===== config.mk =====
export PLATFORM = asap7
export DESIGN_NAME = btn_event_decoder
export DESIGN_NICKNAME = d
export VERILOG_FILES = /design/src/rtl/btn_event_decoder.sv
export SDC_FILE = /design/constraint.sdc
export NUM_CORES = 1
export LEC_CHECK = 0
export ABC_AREA = 1
export BUFFER_PORTS_ARGS = -buffer_cell BUFx2_ASAP7_75t_R
export CORE_MARGIN = 1.5
export CORE_UTILIZATION = 56
export CORNER = BC
export CTS_CLUSTER_SIZE = 24
export DETAILED_ROUTE_END_ITERATION = 12
export GPL_ROUTABILITY_DRIVEN = 0
export HOLD_SLACK_MARGIN = 15.0
export PLACE_DENSITY = 0.9
export SETUP_SLACK_MARGIN = 2.0
export SYNTH_ARGS = -nofsm -noshare
export SYNTH_HDL_FRONTEND = slang
export SYNTH_SLANG_ARGS = --single-unit

===== constraint.sdc =====
# times in ps, capacitances in fF
create_clock -name clk_i -period 210 [get_ports clk_i]
set_clock_uncertainty 10 [all_clocks]
set_input_delay 10.5 -clock clk_i [delete_from_list [all_inputs] [get_ports clk_i]]
set_output_delay 10.5 -clock clk_i [all_outputs]
set_load 1 [all_outputs]

===== src/rtl/btn_event_decoder.sv =====
// Button event decoder: turns a debounced level into press/release/long/repeat/double-click pulses.
// Latency: every event is a registered pulse, updated on the clk edge that samples the causing btn_db_i value.
// Backpressure: none; pulses are single-cycle and must be consumed in the cycle they are high.
module btn_event_decoder #(
  parameter int unsigned      CNT_W         = 24,
  parameter logic [CNT_W-1:0] LONG_CYCLES   = CNT_W'(1_000_000),
  parameter logic [CNT_W-1:0] REPEAT_CYCLES = CNT_W'(250_000),
  parameter logic [CNT_W-1:0] GAP_CYCLES    = CNT_W'(500_000)
) (
  input  logic clk_i,
  input  logic rst_n_i,
  input  logic btn_db_i,
  output logic press_o,
  output logic release_o,
  output logic long_press_o,
  output logic repeat_o,
  output logic double_click_o,
  output logic held_o
);

  // Thresholds are compared against the pre-increment count, so the last
  // count value before the event fires is the parameter minus one.
  localparam logic [CNT_W-1:0] LONG_LAST   = LONG_CYCLES - CNT_W'(1);
  localparam logic [CNT_W-1:0] REPEAT_LAST = REPEAT_CYCLES - CNT_W'(1);
  localparam logic [CNT_W-1:0] GAP_LAST    = GAP_CYCLES - CNT_W'(1);

  typedef enum logic [2:0] {
    LOCKOUT,
    IDLE,
    PRESSED,
    LONG_HELD,
    GAP,
    PRESSED2
  } state_t;

  state_t           state_q;
  logic [CNT_W-1:0] cnt_q;
  logic             press_q;
  logic             release_q;
  logic             long_press_q;
  logic             repeat_q;
  logic             double_click_q;
  logic             held_q;

  // Whole decoder: state, shared hold/gap counter and registered event pulses.
  // The counter is cleared on every state change, so it can never wrap.
  always_ff @(posedge clk_i or negedge rst_n_i) begin
    if (!rst_n_i) begin
      state_q        <= LOCKOUT;
      cnt_q          <= '0;
      press_q        <= 1'b0;
      release_q      <= 1'b0;
      long_press_q   <= 1'b0;
      repeat_q       <= 1'b0;
      double_click_q <= 1'b0;
      held_q         <= 1'b0;
    end else begin
      // Pulses default low; each branch raises only what it fires.
      press_q        <= 1'b0;
      release_q      <= 1'b0;
      long_press_q   <= 1'b0;
      repeat_q       <= 1'b0;
      double_click_q <= 1'b0;

      case (state_q)
        // A button held through reset must be let go before it can count.
        LOCKOUT: begin
          held_q <= 1'b0;
          cnt_q  <= '0;
          if (!btn_db_i) begin
            state_q <= IDLE;
          end
        end

        IDLE: begin
          cnt_q <= '0;
          if (btn_db_i) begin
            state_q <= PRESSED;
            press_q <= 1'b1;
            held_q  <= 1'b1;
          end else begin
            held_q <= 1'b0;
          end
        end

        // First and second presses share hold timing; only the release
        // destination differs (a second press never opens another window).
        PRESSED, PRESSED2: begin
          if (!btn_db_i) begin
            // Release beats a coincident long-press threshold.
            release_q <= 1'b1;
            held_q    <= 1'b0;
            cnt_q     <= '0;
            state_q   <= (state_q == PRESSED) ? GAP : IDLE;
          end else if (cnt_q == LONG_LAST) begin
            long_press_q <= 1'b1;
            held_q       <= 1'b1;
            cnt_q        <= '0;
            state_q      <= LONG_HELD;
          end else begin
            held_q <= 1'b1;
            cnt_q  <= cnt_q + CNT_W'(1);
          end
        end

        LONG_HELD: begin
          if (!btn_db_i) begin
            // After a long press there is no double-click window.
            release_q <= 1'b1;
            held_q    <= 1'b0;
            cnt_q     <= '0;
            state_q   <= IDLE;
          end else if (cnt_q == REPEAT_LAST) begin
            repeat_q <= 1'b1;
            held_q   <= 1'b1;
            cnt_q    <= '0;
          end else begin
            held_q <= 1'b1;
            cnt_q  <= cnt_q + CNT_W'(1);
          end
        end

        // A press sampled on the expiry cycle still counts as a double click.
        GAP: begin
          if (btn_db_i) begin
            press_q        <= 1'b1;
            double_click_q <= 1'b1;
            held_q         <= 1'b1;
            cnt_q          <= '0;
            state_q        <= PRESSED2;
          end else if (cnt_q == GAP_LAST) begin
            held_q  <= 1'b0;
            cnt_q   <= '0;
            state_q <= IDLE;
          end else begin
            held_q <= 1'b0;
            cnt_q  <= cnt_q + CNT_W'(1);
          end
        end

        default: begin
          held_q  <= 1'b0;
          cnt_q   <= '0;
          state_q <= LOCKOUT;
        end
      endcase
    end
  end

  assign press_o        = press_q;
  assign release_o      = release_q;
  assign long_press_o   = long_press_q;
  assign repeat_o       = repeat_q;
  assign double_click_o = double_click_q;
  assign held_o         = held_q;

endmodule

==> flow_summary.json <==
{
  "synth.top_cell.area_share_pct": 34.4,
  "htree_levels": 2,
  "routedWlPerCell_microns": 1.40,
  "path_clk_slew_ps": 24,
  "grt_pass1_wl_microns": 1020,
  "hold_viol_final": 0,
  "fin_cells": 431,
  "synth_top_cell_by_area": "DFFASRHQNx1",
  "ys_ff_latch": 33,
  "std_cell_rows": 29,
  "slowest_delay_ps": 62,
  "critPathKind": "flip-flop to flip-flop",
  "dp.cells": 390,
  "numPortBuffers": 8,
  "start_util_pct": 57.7,
  "syn2layout_area_growth_pct": 27.7,
  "setup_viol_count_final": 15,
  "hp-class": "input pin to flip-flop",
  "cts_buffers": 5,
  "ir_worst_vdd_uv": 5670,
  "worst_path_max_delay_cell": "DFFASRHQNx1",
  "pin_count": 9,
  "cts_tree": "built",
  "drcViolationCount": 0,
  "required_ps": 225,
  "final_nets": 375,
  "cp_cell_sequence": "NAND2x1, NOR2x1, NAND2x1, NOR2x1, AOI21x1, NOR2x2, NAND2x2, BUFx6f, INVx11, NOR2x2",
  "grtUsageTotal_pct": 6.27,
  "critPathCaptureType": "flip-flop",
  "cts_sinks": 33,
  "cp_data_arrival_time_ps": 229,
  "avgSynthCellArea_sq_um": 0.140,
  "synth_cells": 260,
  "via_count": 2371,
  "setup_ws_ps": -3.95,
  "timing.fmax_mhz": 4670,
  "insertedDiodeCount": 0,
  "final_common_cell": "BUFx3",
  "cp_max_fo": 5,
  "dp_hpwl_microns": 452,
  "cts-root-buf": "BUFx2",
  "dieArea_sq_um": 122,
  "clk-insertion-delay-late_ps": 38,
  "rsz0062_at_grt": "true",
  "ant_nets": 0,
  "status": "finished, violations left",
  "wirelength_microns": 603,
  "p_leak_nw": 30.0,
  "gr-total-overflow": 0,
  "grt_max_degree": 34,
  "slew_viol_final": 0,
  "ys_warn_count": 1,
  "drt_first_pass_iters": 4,
  "vias_per_cell": 5.50,
  "period_needed_ps": 214,
  "slew_headroom_pct": 67.1,
  "powerDensity_nw_per_um2": 16500,
  "core_area_sq_um": 63.0,
  "hold-worst-slack_ps": 21.1,
  "mostFrequentLayoutCells": "BUFx3, DFFASRHQNx1, TIEHIx1",
  "ys_types": 27,
  "yosysSeqAreaShare_pct": 34.4,
  "layout-drive-gt1-share_pct": 48.3,
  "rrSetupSlack_ps": -4,
  "synthTopCellsByArea": "DFFASRHQNx1, AND2x4, XOR2x2",
  "fillers": 296,
  "violations": "negative setup slack",
  "drt_iter0_drc": 35,
  "netlist_area_sq_um": 36.4,
  "die_w_microns": 11.1,
  "grt_pass1_vias": 2285,
  "dieHeight_microns": 11.1,
  "crit_path_start_kind": "flip-flop",
  "cap_violations": 0,
  "cts_buffer_depth": 2,
  "tightest_slew_ps": 105,
  "timing.final.crit_share_pct": 102
}
final timing paths:
check,start,cells past startpoint,endpoint
worst max-delay path,cnt_q[19],10,cnt_q[23]
worst min-delay path,btn_db_i,5,double_click_o
worst max register to register,cnt_q[19],10,cnt_q[23]
worst min register to register,cnt_q[23],4,cnt_q[23]
max in group asynchronous,rst_n_i,5,cnt_q[21]
min in group asynchronous,rst_n_i,5,repeat_o
metrics by stage:
stage,cell area (sq um),utilization (%),worst slack [ps],power (mW),TNS [ps]
after floorplan,37.9,-,-1.66,0.518,-27.8
final,46.4,73.7,-3.95,0.765,-40.0
after global routing,46.4,73.7,-10.6,0.794,-170
after detailed placement,42.6,67.6,-4.75,0.581,-60.5
after CTS,45.6,72.3,-4.17,0.757,-39.9
after global placement,42.6,67.6,-1.14,0.576,-3.80
area by class of cell:
type / instances / area (sq um) / share of cell area, %
sequential: 33 / 12.5 / 26.9
timing repair buffer: 83 / 7.32 / 15.8
inverter: 40 / 2.06 / 4.43
multi-input combinational: 176 / 20.7 / 44.6
clock inverter: 1 / 0.0729 / 0.157
tap: 58 / 1.69 / 3.64
clock buffer: 7 / 0.612 / 1.32
tie: 33 / 1.44 / 3.11
where the power goes:
part	total, mW	switching [mW]	internal (mW)
logic	0.420	0.225	0.194
clock network	0.143	0.0812	0.0620
registers	0.203	0.0206	0.182
total	0.765	0.327	0.438
kinds of logic (layout without fill, tap and decap cells):
kind of cell	Yosys count	after routing	share of synthesized area (%)
AOI/OAI and AO/OA	22	22	6.53
xor gates and xnor gates	18	18	7.94
buffers and inverters	50	131	9.54
DFF	33	33	34.4
other	1	33	0.120
and+or+nand+nor	136	136	41.5
worst max-delay path: cells and delay by family, from the launching register on:
kind,cells,cell delay (ps)
flops,1,62
compound gates,1,13
buf+inv,2,28
simple gates,7,84
state kept, by name (all words and copies together), names as in the netlist:
register        flops
cnt_q              24
repeat_o            1
held_o              1
double_click_o      1
state_q             3
press_o             1
long_press_o        1
release_o           1
Yosys cell counts:
cell / number
OAI21x1: 8
OA21x2: 4
AOI21x1: 4
NAND3x1: 10
INVx11: 1
XNOR2x2: 1
NOR2x2: 14
AND3x1: 13
AO21x1: 5
AND2x2: 15
OR4x1: 2
INVx3: 1
INVx1: 30
XOR2x2: 17
BUFx6f: 6
TIEHIx1: 1
NOR3x1: 3
INVx2: 8
BUFx3: 2
NAND2x2: 5
AO22x1: 1
NOR2x1: 27
NAND2x1: 28
BUFx12f: 1
BUFx4f: 1
AND2x4: 19
DFFASRHQNx1: 33
timing repair:
action | CTS | global route
setup buffers | 16 | 10
hold buffers | 8 | 0
hold endpoints to repair | 41 | 0
endpoints found under the setup margin | 23 | 26
gates resized for setup | 2 | 2
pin swaps | 18 | 5
metal layers:
metal	routed length, microns	global-route usage [%]	vias to the layer above
M1	-	-	970
M2	230	13.9	1305
M3	331	14.0	88
M4	33	1.27	8
M5	8	0.978	0
M6	0	0	0
M7	0	0	-
(Power assumes the default switching activity.)
